===== src/rtl/mem_port_arbiter.sv =====
// Shares one memory port between the instruction-fetch (IFU) and load/store (LSU) requesters.
// Round-robin arbitration, one outstanding transaction, watchdog abort on a hung memory.
module mem_port_arbiter #(
    parameter int unsigned TIMEOUT_CYCLES = 256,
    parameter logic [31:0] ERR_DATA       = 32'hDEAD_BEEF
) (
    input  logic        clk,
    input  logic        reset,
    input  logic        ifu_req_valid,
    output logic        ifu_req_ready,
    input  logic [31:0] ifu_addr,
    output logic        ifu_resp_valid,
    output logic [31:0] ifu_rdata,
    input  logic        lsu_req_valid,
    output logic        lsu_req_ready,
    input  logic        lsu_wen,
    input  logic [31:0] lsu_addr,
    input  logic [31:0] lsu_wdata,
    input  logic [7:0]  lsu_wmask,
    output logic        lsu_resp_valid,
    output logic [31:0] lsu_rdata,
    output logic        mem_req_valid,
    input  logic        mem_req_ready,
    output logic        mem_wen,
    output logic [31:0] mem_addr,
    output logic [31:0] mem_wdata,
    output logic [7:0]  mem_wmask,
    input  logic        mem_resp_valid,
    input  logic [31:0] mem_rdata,
    output logic        bus_err
);

    typedef enum logic [1:0] {
        ST_IDLE = 2'd0,
        ST_REQ  = 2'd1,
        ST_WAIT = 2'd2,
        ST_RESP = 2'd3
    } state_t;

    localparam logic OWNER_IFU = 1'b0;
    localparam logic OWNER_LSU = 1'b1;

    // A zero timeout disables the watchdog; keep the counter at least one bit wide then.
    localparam int unsigned    CNT_W    = (TIMEOUT_CYCLES > 0) ? $clog2(TIMEOUT_CYCLES + 1) : 1;
    localparam logic           WDOG_EN  = (TIMEOUT_CYCLES > 0) ? 1'b1 : 1'b0;
    localparam logic [CNT_W-1:0] CNT_LAST = CNT_W'(TIMEOUT_CYCLES - 1);

    state_t           state_r;
    logic             last_owner_r;
    logic [CNT_W-1:0] cnt_r;

    logic [1:0]       grant_s;
    logic             expire_s;
    logic             finish_s;
    logic             abort_s;
    logic [31:0]      fin_data_s;
    logic [CNT_W-1:0] cnt_next_s;

    // Returns {grant_lsu, grant_ifu}; on a tie the requester that did not win last time goes.
    function automatic logic [1:0] pick_winner(input logic ifu_v, input logic lsu_v,
                                               input logic last_owner);
        logic [1:0] g;
        if (ifu_v && lsu_v) begin
            if (last_owner == OWNER_IFU) begin
                g = 2'b10;
            end else begin
                g = 2'b01;
            end
        end else if (lsu_v) begin
            g = 2'b10;
        end else if (ifu_v) begin
            g = 2'b01;
        end else begin
            g = 2'b00;
        end
        return g;
    endfunction

    // Grant is only offered in IDLE and never while reset is held.
    always_comb begin
        grant_s = 2'b00;
        if ((state_r == ST_IDLE) && reset) begin
            grant_s = pick_winner(ifu_req_valid, lsu_req_valid, last_owner_r);
        end else begin
            grant_s = 2'b00;
        end
    end

    assign ifu_req_ready = grant_s[0];
    assign lsu_req_ready = grant_s[1];

    // Watchdog: the cycle in which the counter reaches its last value is the abort cycle.
    always_comb begin
        expire_s   = 1'b0;
        cnt_next_s = cnt_r;
        if (WDOG_EN && ((state_r == ST_REQ) || (state_r == ST_WAIT))) begin
            expire_s = (cnt_r == CNT_LAST);
        end else begin
            expire_s = 1'b0;
        end
        if (WDOG_EN && (cnt_r != CNT_LAST)) begin
            cnt_next_s = cnt_r + CNT_W'(1);
        end else begin
            cnt_next_s = cnt_r;
        end
    end

    // End of transaction: a real response beats a coincident timeout.
    always_comb begin
        finish_s   = 1'b0;
        abort_s    = 1'b0;
        fin_data_s = 32'h0000_0000;
        if ((state_r == ST_WAIT) && mem_resp_valid) begin
            finish_s   = 1'b1;
            abort_s    = 1'b0;
            fin_data_s = mem_wen ? 32'h0000_0000 : mem_rdata;
        end else if (expire_s) begin
            finish_s   = 1'b1;
            abort_s    = 1'b1;
            fin_data_s = ERR_DATA;
        end else begin
            finish_s   = 1'b0;
            abort_s    = 1'b0;
            fin_data_s = 32'h0000_0000;
        end
    end

    // Transaction FSM, registered request payload, response delivery and sticky error.
    always_ff @(posedge clk or negedge reset) begin
        if (!reset) begin
            state_r        <= ST_IDLE;
            last_owner_r   <= OWNER_IFU;
            cnt_r          <= '0;
            mem_req_valid  <= 1'b0;
            mem_wen        <= 1'b0;
            mem_addr       <= 32'h0000_0000;
            mem_wdata      <= 32'h0000_0000;
            mem_wmask      <= 8'h00;
            ifu_resp_valid <= 1'b0;
            ifu_rdata      <= 32'h0000_0000;
            lsu_resp_valid <= 1'b0;
            lsu_rdata      <= 32'h0000_0000;
            bus_err        <= 1'b0;
        end else begin
            ifu_resp_valid <= 1'b0;
            lsu_resp_valid <= 1'b0;
            case (state_r)
                ST_IDLE: begin
                    if (grant_s != 2'b00) begin
                        last_owner_r <= grant_s[1];
                        if (grant_s[1]) begin
                            mem_wen   <= lsu_wen;
                            mem_addr  <= lsu_addr;
                            mem_wdata <= lsu_wdata;
                            mem_wmask <= lsu_wmask;
                        end else begin
                            mem_wen   <= 1'b0;
                            mem_addr  <= ifu_addr;
                            mem_wdata <= 32'h0000_0000;
                            mem_wmask <= 8'h0F;
                        end
                        mem_req_valid <= 1'b1;
                        cnt_r         <= '0;
                        state_r       <= ST_REQ;
                    end else begin
                        state_r <= ST_IDLE;
                    end
                end
                ST_REQ, ST_WAIT: begin
                    if (finish_s) begin
                        mem_req_valid <= 1'b0;
                        state_r       <= ST_RESP;
                        if (last_owner_r == OWNER_LSU) begin
                            lsu_resp_valid <= 1'b1;
                            lsu_rdata      <= fin_data_s;
                        end else begin
                            ifu_resp_valid <= 1'b1;
                            ifu_rdata      <= fin_data_s;
                        end
                        if (abort_s) begin
                            bus_err <= 1'b1;
                        end else begin
                            bus_err <= bus_err;
                        end
                    end else if ((state_r == ST_REQ) && mem_req_ready) begin
                        mem_req_valid <= 1'b0;
                        cnt_r         <= cnt_next_s;
                        state_r       <= ST_WAIT;
                    end else begin
                        cnt_r <= cnt_next_s;
                    end
                end
                ST_RESP: begin
                    state_r <= ST_IDLE;
                end
                default: begin
                    state_r <= ST_IDLE;
                end
            endcase
        end
    end

endmodule

===== config.mk =====
export PLATFORM = ihp-sg13g2
export DESIGN_NAME = mem_port_arbiter
export DESIGN_NICKNAME = d
export VERILOG_FILES = /design/src/rtl/mem_port_arbiter.sv
export SDC_FILE = /design/constraint.sdc
export NUM_CORES = 1
export LEC_CHECK = 0
export BUFFER_PORTS_ARGS = -buffer_cell sg13g2_buf_4
export CAP_MARGIN = 20
export CORE_MARGIN = 30
export CORE_UTILIZATION = 25
export DETAILED_ROUTE_END_ITERATION = 10
export GPL_TIMING_DRIVEN = 0
export PLACE_DENSITY = 0.45
export SYNTH_ARGS = -nofsm -noshare
export SYNTH_HDL_FRONTEND = slang
export SYNTH_SLANG_ARGS = --single-unit
export TNS_END_PERCENT = 1

===== constraint.sdc =====
create_clock -name clk -period 1.5 [get_ports clk]
set_clock_uncertainty 0.2 [all_clocks]
set_input_delay 0.3 -clock clk [delete_from_list [all_inputs] [get_ports clk]]
set_output_delay 0.3 -clock clk [all_outputs]
set_load 0.05 [all_outputs]

# Yosys cells after proc, flatten, opt, wreduce, memory -nomap -nowiden
# Index checks and enable logic that the tools add are counted.
[word_totals] ff_bits=153 input_bits=143 word_cells=73 output_inout_bits=143
[op_classes] n_reduce_logical=15 eq_ne=9 addsub=1 muxes=34 n_bitwise=1
[ops] op="$mux W32" count=5
[ops] op="$mux W9" count=3
[ops] op="$pmux W9 S2" count=1
[ops] op="$mux W1" count=16
[ops] op="$mux W2" count=6
[ops] op="$reduce_and A3 Y1" count=4
[ops] op="$add A9 B1 Y9 const B" count=1
[ops] op="$eq A9 B8 Y1 const B" count=1
[ops] op="$ne A9 B8 Y1 const B" count=1
[ops] op="$mux W8" count=1
[ops] op="$pmux W2 S3" count=1
[ops] op="$eq A2 B2 Y1 const B" count=2
[ops] op="$logic_and A1 B1 Y1" count=4
[ops] op="$ne A2 B2 Y1 const B" count=2
[ops] op="$reduce_and A4 Y1" count=1
[ops] op="$reduce_bool A2 Y1" count=2
[ops] op="$ne A3 B3 Y1 const B" count=1
[ops] op="$eq A2 B1 Y1 const B" count=1
[ops] op="$logic_not A2 Y1" count=1
[ops] op="$ne A2 B1 Y1 const B" count=1
[ops] op="$pmux W1 S2" count=1
[ops] op="$reduce_and A2 Y1" count=1
[ops] op="$reduce_or A2 Y1" count=1
[ops] op="$logic_or A1 B1 Y1" count=1
[ops] op="$not A1 Y1" count=1

# Longest topological paths before layout
# Gate-level depths: netlist of the first run.
[logic_depth] ltp_word=7 ltp_mapped=8 mapped_depth_nobuf=5

# Worst setup path before layout of the first run
# No wires, ideal clock.
[synth_path] path_type="reg2reg" startpoint="register cnt_r[3]" endpoint="register ifu_rdata[14]" arrival_ns=1.039 stages_incl_launch_ff=8 setup_ns=0.119 period_less_slack_ns=1.358 t_required_ns=1.181 setup_slack_ns=0.142 path_buffers=3 cell_sequence="dfrbpq_1 buf_8 nand4_1 nor4_2 o21ai_1 buf_4 buf_16 a21o_1"
[synth_via] elab_chain_len=5
[synth_rtl] element="start: declaration" line_no="50" rtl="logic [CNT_W-1:0] cnt_r;"
[synth_rtl] element="start signal: assignment" line_no="187" rtl="cnt_r <= cnt_next_s;"
[synth_rtl] element="start signal: assignment" line_no="190" rtl="cnt_r <= cnt_next_s;"
[synth_rtl] element="$eq A9 B8 Y1" line_no="97" rtl="expire_s = (cnt_r == CNT_LAST);"
[synth_rtl] element="$mux W1" line_no="96" rtl="if (WDOG_EN && ((state_r == ST_REQ) || (state_r == ST_WAIT))) begin"
[synth_rtl] element="$mux W1" line_no="117" rtl="end else if (expire_s) begin"
[synth_rtl] element="$mux W1" line_no="113" rtl="if ((state_r == ST_WAIT) && mem_resp_valid) begin"
[synth_rtl] element="$reduce_and A3 Y1 (no source line)"
[synth_rtl] element="end signal: assignment" line_no="178" rtl="ifu_rdata <= fin_data_s;"
[synth_rtl] element="end: declaration" line_no="13" rtl="output logic [31:0] ifu_rdata,"
# No other way between the ends.
# A chain may end at the register's enable or synchronous reset.

# Worst setup path in the final report of the first run
[layout_path] startpoint="register state_r[1]" endpoint="output ifu_req_ready"
[layout_via] elab_chain_len=3
[layout_rtl] element="start: declaration" line_no="48" rtl="state_t state_r;"
[layout_rtl] element="start signal: assignment" line_no="131" rtl="state_r <= ST_IDLE;"
[layout_rtl] element="start signal: assignment" line_no="164" rtl="state_r <= ST_REQ;"
[layout_rtl] element="start signal: assignment" line_no="166" rtl="state_r <= ST_IDLE;"
[layout_rtl] element="$logic_not A2 Y1" line_no="82" rtl="if ((state_r == ST_IDLE) && reset) begin"
[layout_rtl] element="$logic_and A1 B1 Y1" line_no="82"
[layout_rtl] element="$mux W2" line_no="82"
[layout_rtl] element="end: declaration" line_no="10" rtl="output logic ifu_req_ready,"
# No other way between the ends.

==> results of run 1 <==
==> cells in the final DEF (no fill, tap or decap), types with 5 or more instances in the layout <==
master and n:
nand4_1 5, mux2_1 65, a22oi_1 56, nand3_1 5, buf_16 26, o21ai_1 49, inv_1 115, nor3_1 17
buf_8 60, buf_1 68, and2_1 5, dlygate4sd3_1 120, nand2_1 40, buf_2 16, nor2_1 11, buf_4 290
dfrbpq_1 150, a21o_1 20, a21oi_1 31
==> worst paths after layout <==
kind                                 end  slack [ps]  cells past startpoint
min in group asynchronous  lsu_rdata[21]         100                      2
hold reg to reg             mem_wmask[2]          90                      2
hold / removal               mem_addr[6]          30                      3
setup / recovery           ifu_req_ready        -100                      6
setup reg to reg            mem_addr[16]         -70                     10
max in group asynchronous  mem_wdata[16]         200                      5
==> cells by family (layout without fill, tap and decap cells) <==
| family | count (synthesis) | after routing |
|---|---|---|
| AO/OA/AOI/OAI | 157 | 157 |
| XOR/XNOR | 2 | 2 |
| buffers and inverters | 155 | 699 |
| flip-flops | 153 | 153 |
| multiplexers | 65 | 65 |
| AND/OR/NAND/NOR | 100 | 100 |
==> per-layer routing <==
| metal | routed length (um) | vias up |
|---|---|---|
| Metal1 | - | 3320 |
| Metal4 | 154 | 2 |
| Metal2 | 19900 | 3045 |
| Metal3 | 21800 | 22 |
| Metal5 | 51 | - |
==> cell type report <==
cell class	count	share of cell area, %
buffer	41	3.40
clock buffer	49	7.07
clock inverter	7	0.179
inverter	111	2.99
multi-input combinational	324	17.3
sequential	153	35.3
timing repair buffer	491	33.8
==> what timing repair did <==
| action | 4_1_cts | 5_1_grt |
|---|---|---|
| pin swaps | 19 | 11 |
| hold endpoints to repair | 138 | 4 |
| setup buffers | 19 | 10 |
| hold buffers | 116 | 4 |
| cloned | 0 | 0 |
| endpoints found under the setup margin | 156 | 127 |
| resized for setup | 102 | 16 |
==> metrics by stage <==
stage / area [sq um] / instances / hold WS (ps)
6_report: 21300 / 1176 / 25.5
5_1_grt: 21300 / 1176 / 4.62
4_1_cts: 21200 / 1168 / 1.16
3_5_place_dp: 16900 / 980 / 79.2
3_3_place_gp: 16500 / 917 / 78.3
2_1_floorplan: 12400 / 632 / 73.4
==> power breakdown <==
| group | internal [W] | switching, W |
|---|---|---|
| sequential | 0.00796 | 0.000665 |
| clock | 0.00318 | 0.00147 |
| combinational | 0.00373 | 0.00518 |
| total | 0.0149 | 0.00732 |
==> registers in the layout, summed over array words and instances, names as in the netlist <==
| register | flops |
|---|---|
| mem_addr | 32 |
| ifu_rdata | 32 |
| lsu_resp_valid | 1 |
| ifu_resp_valid | 1 |
| bus_err | 1 |
| mem_wen | 1 |
| lsu_rdata | 32 |
| mem_wmask | 8 |
| state_r | 2 |
| last_owner_r | 1 |
| mem_req_valid | 1 |
| mem_wdata | 32 |
| cnt_r | 9 |
==> worst max-delay path, stage by stage (launching register included) <==
cell,delay (ps)
dfrbpq_2,200
nor2_2,90
buf_1,90
nand4_1,120
buf_4,130
inv_8,30
buf_16,70
==> reports/results.tsv, run 1 <==
metric	value	unit
outcome	finished, violations left	
failing checks	fanout limit, setup timing	
Metal2 GRT Util	14.7	%
Main synth FF type	dfrbpq_1	
Final WS setup	-101	ps
Routed Antenna Nets	0	
Placer Congestion	0.584	
die width	282	um
Critical Path Fanout Max	5	
clock sinks	153	
storage element area	7500	sq um
Crit. End Element	output pin	
largest family of logic cells by synthesized area	compound AO/OA/AOI/OAI gates	
Initial Util	25.4	%
XOR/XNOR Fraction of Synth Area	0.235	%
Setup CP Type	reg -> out	
CP arrival	1100	ps
DR DRC count	0	
most frequent cells after synthesis	153 x dfrbpq_1, 109 x inv_1, 65 x mux2_1	
Cell variety after synth	32	
final core occ	43.7	%
top-count cell post-synth	dfrbpq_1	
FF-to-FF Start	state_r[1]	
Worst EP required	1000	ps
dpl hpwl	33200	um
Synth area leader	dfrbpq_1	
share of the synthesized area in the top cell type	60.7	%
share of cells above drive strength 1	34.4	%
average wire per standard cell	35.7	um
Clock Tree Root	buf_8	
via count	6389	
multiplexer area fraction after synthesis	9.55	%
number of diodes	0	
initial DRC count	228	
boundary pin count	286	
Power per Cell Area	1040	nW/um^2
Core Area	48600	sq um
maximum clock path buffer count	3	
Slew HR	89.1	%
largest net degree at the start of global routing	17	
Area growth, synth to finish	72.2	%
# Taps	0	
Worst Setup SP	state_r[1]	
fin. max-slew vios	0	
Avg Cell Area, Syn	19.5	sq um
Syn Std Cell Area	12400	sq um
antenna violations before repair	0	
Total Routing Usage GR	6.83	%
CTS tree	built	
GR peak layer	Metal2	
period utilization	107	%
WL final	41900	um
Post-Syn Nets	775	
final setup fails	41	
register area share after synthesis	60.7	%
synth top area cells	dfrbpq_1 61%, mux2_1 9.5%, a22oi_1 4.9%	
Filler Cells Inserted	2877	
slew at the pin closest to its max-slew limit	273	ps
Startpoint Class	flop	
# port buffers	285	
Metal3 usage	12.8	%
pins over their fanout limit	1	
Max-Cap Viols	0	
Post-Syn Instances	632	
Place WS	-1010	ps
total power draw	0.0222	W
post-synthesis simple-gate area fraction	6.89	%
Max IR drop VDD	43.7	mV
setup TNS	-1810	ps
Pre-Repair DR Iteration Count	4	
Max Freq	624	MHz
final net count	1314	
Die Ht	282	um
vias in the first global route	7333	
clock slew at reported path FFs	30	ps
Hold Path Class	in -> reg	
final hold viol count	0	
Avg Vias per Cell	5.43	
CTS buffer count	49	
Compound-Gate Fraction of Synth Area	13.0	%
Clock H-tree levels	5	
row count	58	
die area	79700	sq um
synth warn	1	
Metal4 GRT Util	0	%
footprint of the multi-input gates	3680	sq um
first-pass GRT wire length	59700	um
Leak	1930	nW
fin crit period	1600	ps
#FFs+latches synth	153	
GR Overflow Total	0	
unrepaired setup endpoints after global routing	yes	
clock latency on the worst-skew pair	370	ps
Worst Min Path Start	ifu_addr[6]	
No activity file was read; power rests on OpenSTA's default activity.
==> inputs of run 2 (changes only) <==
--- a/config.mk
+++ b/config.mk
@@ -5,13 +5,14 @@
 export SDC_FILE = /design/constraint.sdc
 export NUM_CORES = 1
 export LEC_CHECK = 0
+export ABC_AREA = 1
 export BUFFER_PORTS_ARGS = -buffer_cell sg13g2_buf_4
 export CAP_MARGIN = 20
 export CORE_MARGIN = 30
 export CORE_UTILIZATION = 25
 export DETAILED_ROUTE_END_ITERATION = 10
 export GPL_TIMING_DRIVEN = 0
-export PLACE_DENSITY = 0.45
+export PLACE_DENSITY = 0.44
 export SYNTH_ARGS = -nofsm -noshare
 export SYNTH_HDL_FRONTEND = slang
 export SYNTH_SLANG_ARGS = --single-unit
==> reports/results.tsv, run 2 <==
metric	value	unit
CP max stage cell	dfrbpq_2	
#FFs+latches synth	153	
fin. max-slew vios	0	
Die Ht	285	um
Clock H-tree levels	5	
Post-Syn Instances	798	
Max-Cap Viols	0	
share of the synthesized area in the top cell type	59.3	%
Core Area	50100	sq um
Max Freq	577	MHz
total power draw	0.0211	W
clock slew at reported path FFs	30	ps
sw frac	32.7	%
share of cells above drive strength 1	33.8	%
storage element area	7500	sq um
Place WS	-1220	ps
CTS buffer count	49	
Slew HR	89.2	%
register area share after synthesis	59.3	%
crit path buf inv count	11	
Total Routing Usage GR	7.48	%
via count	7383	
Synth area leader	dfrbpq_1	
commonest non-fill, non-tap cell in the layout	buf_4	
top-count cell post-synth	nand2_1	
initial DRC count	299	
Cell Int Power	0.0142	W
vias in the first global route	8249	
GR peak layer	Metal2	
outcome	finished, violations left	
dpl hpwl	35400	um
# port buffers	285	
Final WS setup	-233	ps
failing checks	fanout limit, setup timing	
die area	81200	sq um
most frequent cells in the layout	299 x buf_4, 288 x nand2_1, 148 x dfrbpq_1, 137 x dlygate4sd3_1, 110 x buf_1	
Reg power frac	39.6	%
antenna violations before repair	0	
clock share of power	22.2	%
Cell variety after synth	21	
average wire per standard cell	32.4	um
combinational fraction of design power	38.2	%
WL final	46200	um
clock sinks	153	
Main synth FF type	dfrbpq_1	
Syn Std Cell Area	12600	sq um
Leak	1950	nW
Initial Util	25.2	%
switching pwr	0.00690	W
Filler Cells Inserted	2946	
Crit. End Element	flop	
Avg Cell Area, Syn	15.8	sq um
Routed Antenna Nets	0	
# Taps	0	
Metal2 GRT Util	16.5	%
Avg Vias per Cell	5.18	
final hold viol count	0	
number of diodes	0	
fin crit period	1730	ps
Critical Path Max Stage Delay	200	ps
row count	59	
clock latency on the worst-skew pair	370	ps
Worst EP required	1550	ps
Metal4 GRT Util	0.0105	%
slew at the pin closest to its max-slew limit	270	ps
Crit path max-delay family	buffers and inverters	
CP Cell Sequence	nand2_2, nor2b_2, nand3_1, buf_1, buf_2, buf_1, buf_1, buf_1, buf_1, buf_1, buf_1, buf_1, buf_1, buf_1, nand2_1, a21oi_1, nand2_1, nand2_1	
first-pass GRT wire length	66400	um
maximum clock path buffer count	3	
most frequent CP cell	buf_1	
most frequent cells after synthesis	306 x nand2_1, 153 x dfrbpq_1, 73 x o21ai_1	
Max IR drop VDD	12.0	mV
CTS tree	built	
DR DRC count	0	
Startpoint Class	flop	
synth top area cells	dfrbpq_1 59%, nand2_1 18%, o21ai_1 5.2%	
Pre-Repair DR Iteration Count	4	
footprint of the multi-input gates	4460	sq um
CP arrival	1780	ps
pins over their fanout limit	1	
Area growth, synth to finish	79.4	%
GR Overflow Total	0	
boundary pin count	286	
Clock Tree Root	buf_8	
final setup fails	72	
period utilization	116	%
synth warn	1	
unrepaired setup endpoints after global routing	yes	
Metal3 usage	13.6	%
Hold Path Class	in -> reg	
Post-Syn Nets	941	
die width	285	um
largest net degree at the start of global routing	17	
Critical Path Fanout Max	4	
Setup CP Type	reg -> reg	
final net count	1562	
Placer Congestion	0.603	
Power per Cell Area	929	nW/um^2
==> run 2: cell count changes after synthesis, moves of 25 or more <==
cell / before / now
a22oi_1: 56 / 5
inv_1: 109 / 60
mux2_1: 65 / 0
nand2_1: 42 / 306
nor2_1: 12 / 37
==> run 2: power by group through the flow <==
stage               Clock [W]  Sequential, W  Combinational (W)
global route          0.00495        0.00847            0.00860
CTS                   0.00476        0.00834            0.00792
global placement            0        0.00835            0.00693
detailed placement          0        0.00836            0.00709
finish                0.00468        0.00835            0.00806
floorplan                   0         0.0106            0.00153
==> run 2: through the flow <==
step                      utilization (%)  instances  setup TNS (ps)  hold WS [ps]  cell area, sq um
after CTS                            44.6       1429           -9460         0.931             22300
after floorplan                         -        798               0          67.4             12600
final                                45.3       1424          -10280          21.6             22700
after global placement               33.5       1083         -173310          75.0             16800
after global routing                 45.3       1424          -18670          13.3             22700
after detailed placement             34.5       1152         -129390          78.8             17300
==> run 2: logic make-up after synthesis <==
logic type                Yosys count  share of synthesized area (%)
and+or+nand+nor                   419                           25.7
DFF                               153                           59.3
AOI/OAI and AO/OA                 119                           8.69
buffers and inverters             105                           6.13
xor gates and xnor gates            2                          0.230
==> run 2: area by class of cell <==
class / instances / area share, %
timing repair buffer: 571 / 36.2
clock inverter: 7 / 0.168
buffer: 44 / 2.77
multi-input combinational: 540 / 19.7
inverter: 60 / 1.54
sequential: 153 / 33.1
clock buffer: 49 / 6.63
==> run 2: metal layers <==
layer / share of wire [%] / up-vias / wire length, um
Metal5: 0 / - / 0
Metal4: 1.6 / 0 / 746
Metal3: 51 / 106 / 23400
Metal2: 48 / 3402 / 22000
Metal1: - / 3875 / -
==> run 2: worst register-to-register path, stage delays in order (launching register included) <==
cell and delay (ps):
dfrbpq_2 200, nand2_2 60, nor2b_2 60, nand3_1 140, buf_1 110, buf_2 80, buf_1 60, buf_1 70
buf_1 60, buf_1 60, buf_1 60, buf_1 60, buf_1 70, buf_1 60, buf_1 60, nand2_1 40
a21oi_1 60, nand2_1 50, nand2_1 40
==> run 2: worst paths after layout <==
path | start | to | slack (ps) | cells after the start
setup / recovery | cnt_r[0] | cnt_r[5] | -230 | 18
hold / removal | mem_rdata[30] | lsu_rdata[30] | 20 | 5
setup reg to reg | cnt_r[0] | cnt_r[5] | -230 | 18
hold reg to reg | bus_err | bus_err | 80 | 1
max in group asynchronous | reset | mem_wdata[14] | 190 | 5
min in group asynchronous | reset | mem_wen | 110 | 2
==> run 2: repair_timing <==
item	in CTS	in global routing
endpoints found under the setup margin	154	145
gates resized for setup	117	66
hold endpoints to repair	135	0
setup buffers	93	2
hold buffers	137	0
pin swaps	14	21
==> inputs of run 3 (changes only) <==
--- a/config.mk
+++ b/config.mk
@@ -5,14 +5,14 @@
 export SDC_FILE = /design/constraint.sdc
 export NUM_CORES = 1
 export LEC_CHECK = 0
-export ABC_AREA = 1
 export BUFFER_PORTS_ARGS = -buffer_cell sg13g2_buf_4
 export CAP_MARGIN = 20
 export CORE_MARGIN = 30
 export CORE_UTILIZATION = 25
 export DETAILED_ROUTE_END_ITERATION = 10
 export GPL_TIMING_DRIVEN = 0
-export PLACE_DENSITY = 0.44
+export MAX_ROUTING_LAYER = Metal4
+export PLACE_DENSITY = 0.45
 export SYNTH_ARGS = -nofsm -noshare
 export SYNTH_HDL_FRONTEND = slang
 export SYNTH_SLANG_ARGS = --single-unit
==> reports/results.tsv, run 3 (synthesis results as in run 1) <==
metric	value	unit
Startpoint Class	flop	
most frequent cells in the layout	293 x buf_4, 150 x dfrbpq_1, 120 x dlygate4sd3_1, 115 x inv_1, 70 x buf_1	
initial DRC count	248	
Critical Path Fanout Max	5	
boundary pin count	286	
Max-Cap Viols	0	
GR Overflow Total	0	
WL final	41900	um
share of cells above drive strength 1	34.3	%
Metal4 WL	264	um
maximum clock path buffer count	3	
failing checks	fanout limit, setup timing	
CP max stage cell	dfrbpq_2	
Worst Min Path Start	ifu_addr[6]	
row count	58	
antenna violations before repair	0	
Total Routing Usage GR	9.44	%
clock latency on the worst-skew pair	370	ps
Slew HR	89.1	%
Design Area, Final	21200	sq um
Worst EP required	1000	ps
slew at the pin closest to its max-slew limit	274	ps
Metal3 usage	12.7	%
Leak	1930	nW
Pre-Repair DR Iteration Count	4	
die area	79700	sq um
# Taps	0	
largest net degree at the start of global routing	17	
first-pass GRT wire length	59900	um
fin. max-slew vios	0	
fin crit period	1600	ps
Avg Vias per Cell	5.41	
Clock Tree Root	buf_8	
CP arrival	1100	ps
Die Ht	282	um
CTS buffer count	49	
period utilization	107	%
placed cell area	16900	sq um
via count	6357	
setup TNS	-1710	ps
clock slew at reported path FFs	30	ps
Crit. End Element	output pin	
Max Freq	624	MHz
Max IR drop VDD	28.4	mV
pins over their fanout limit	1	
clock sinks	153	
Routed Antenna Nets	0	
dpl hpwl	33200	um
average wire per standard cell	35.7	um
die width	282	um
Hold Path Class	in -> reg	
Initial Util	25.4	%
commonest non-fill, non-tap cell in the layout	buf_4	
Metal4 GRT Util	0	%
Final WS setup	-102	ps
Worst Setup SP	state_r[1]	
Clock H-tree levels	5	
outcome	finished, violations left	
vias in the first global route	7361	
CP Cell Sequence	nor2_2, buf_1, nand4_1, buf_4, inv_8, buf_16	
Core Area	48600	sq um
DR DRC count	0	
unrepaired setup endpoints after global routing	yes	
number of diodes	0	
Metal2 GRT Util	14.7	%
Critical Path Max Stage Delay	200	ps
final core occ	43.7	%
# port buffers	285	
FF-to-FF Start	state_r[1]	
Power per Cell Area	1040	nW/um^2
final hold viol count	0	
crit path buf inv count	4	
final setup fails	46	
GR peak layer	Metal2	
CTS tree	built	
Setup CP Type	reg -> out	
Area growth, synth to finish	71.9	%
Hold WS	24.4	ps
Metal2 Wirelength	19800	um
Placer Congestion	0.733	
Crit path max-delay family	buffers and inverters	
final net count	1314	
Metal3 WL	21900	um
[run 3: cell types whose count changed in the layout (fill, tap and decap cells not counted), sizes merged, moves of 17 or more]
cell	delta
nand2	-288
nor2	-29
dlygate4sd3	-17
mux2	+65
buf	-67
inv	+51
o21ai	-24
a22oi	+51
a21o	+20
nand3	-22
[run 3: area by class of cell]
| type | instances | area [sq um] |
|---|---|---|
| Sequential cell | 153 | 7500 |
| Clock inverter | 7 | 38.1 |
| Inverter | 111 | 635 |
| Clock buffer | 49 | 1500 |
| Buffer | 41 | 724 |
| Timing Repair Buffer | 491 | 7160 |
| Fill cell | 2878 | 27400 |
| Multi-Input combinational cell | 324 | 3680 |
[run 3: path summary, 6_finish.rpt]
kind,endpoint,slack (ps),cells after the start
min in group asynchronous,lsu_rdata[21],100,2
hold / removal,mem_addr[6],20,3
setup reg to reg,mem_addr[16],-60,10
max in group asynchronous,mem_wdata[12],200,5
setup / recovery,ifu_req_ready,-100,6
hold reg to reg,mem_wmask[2],90,2
[run 3: metrics by stage]
step	setup slack, ps	std cells	total power (W)
after floorplan	142	632	0.0134
after global placement	-1300	917	0.0169
after detailed placement	-1010	980	0.0170
after CTS	-221	1168	0.0224
after global routing	-192	1176	0.0231
final	-102	1176	0.0222
[run 3: layer usage]
layer | up-vias | share of wire [%]
Metal1 | 3324 | -
Metal2 | 2999 | 47
Metal3 | 34 | 52
Metal4 | 0 | 0.63
Metal5 | - | 0
[run 3: worst register-to-register path: stages (launching register included)]
cell,delay [ps]
dfrbpq_2,200
nor2_2,90
buf_1,90
nand4_1,120
buf_4,130
buf_1,90
buf_2,110
buf_8,90
buf_8,90
mux2_1,130
mux2_1,110
[run 3: repair_timing]
| action | CTS | global route |
|---|---|---|
| hold buffers | 116 | 4 |
| resized for setup | 102 | 12 |
| endpoints found under the setup margin | 156 | 129 |
| hold endpoints to repair | 138 | 4 |
| pin swaps | 19 | 12 |
| setup buffers | 19 | 10 |
[run 3: where the power goes]
group	total [W]	internal (W)	switching, W
Sequential	0.00862	0.00796	0.000663
Combinational	0.00889	0.00372	0.00518
Clock	0.00465	0.00318	0.00147
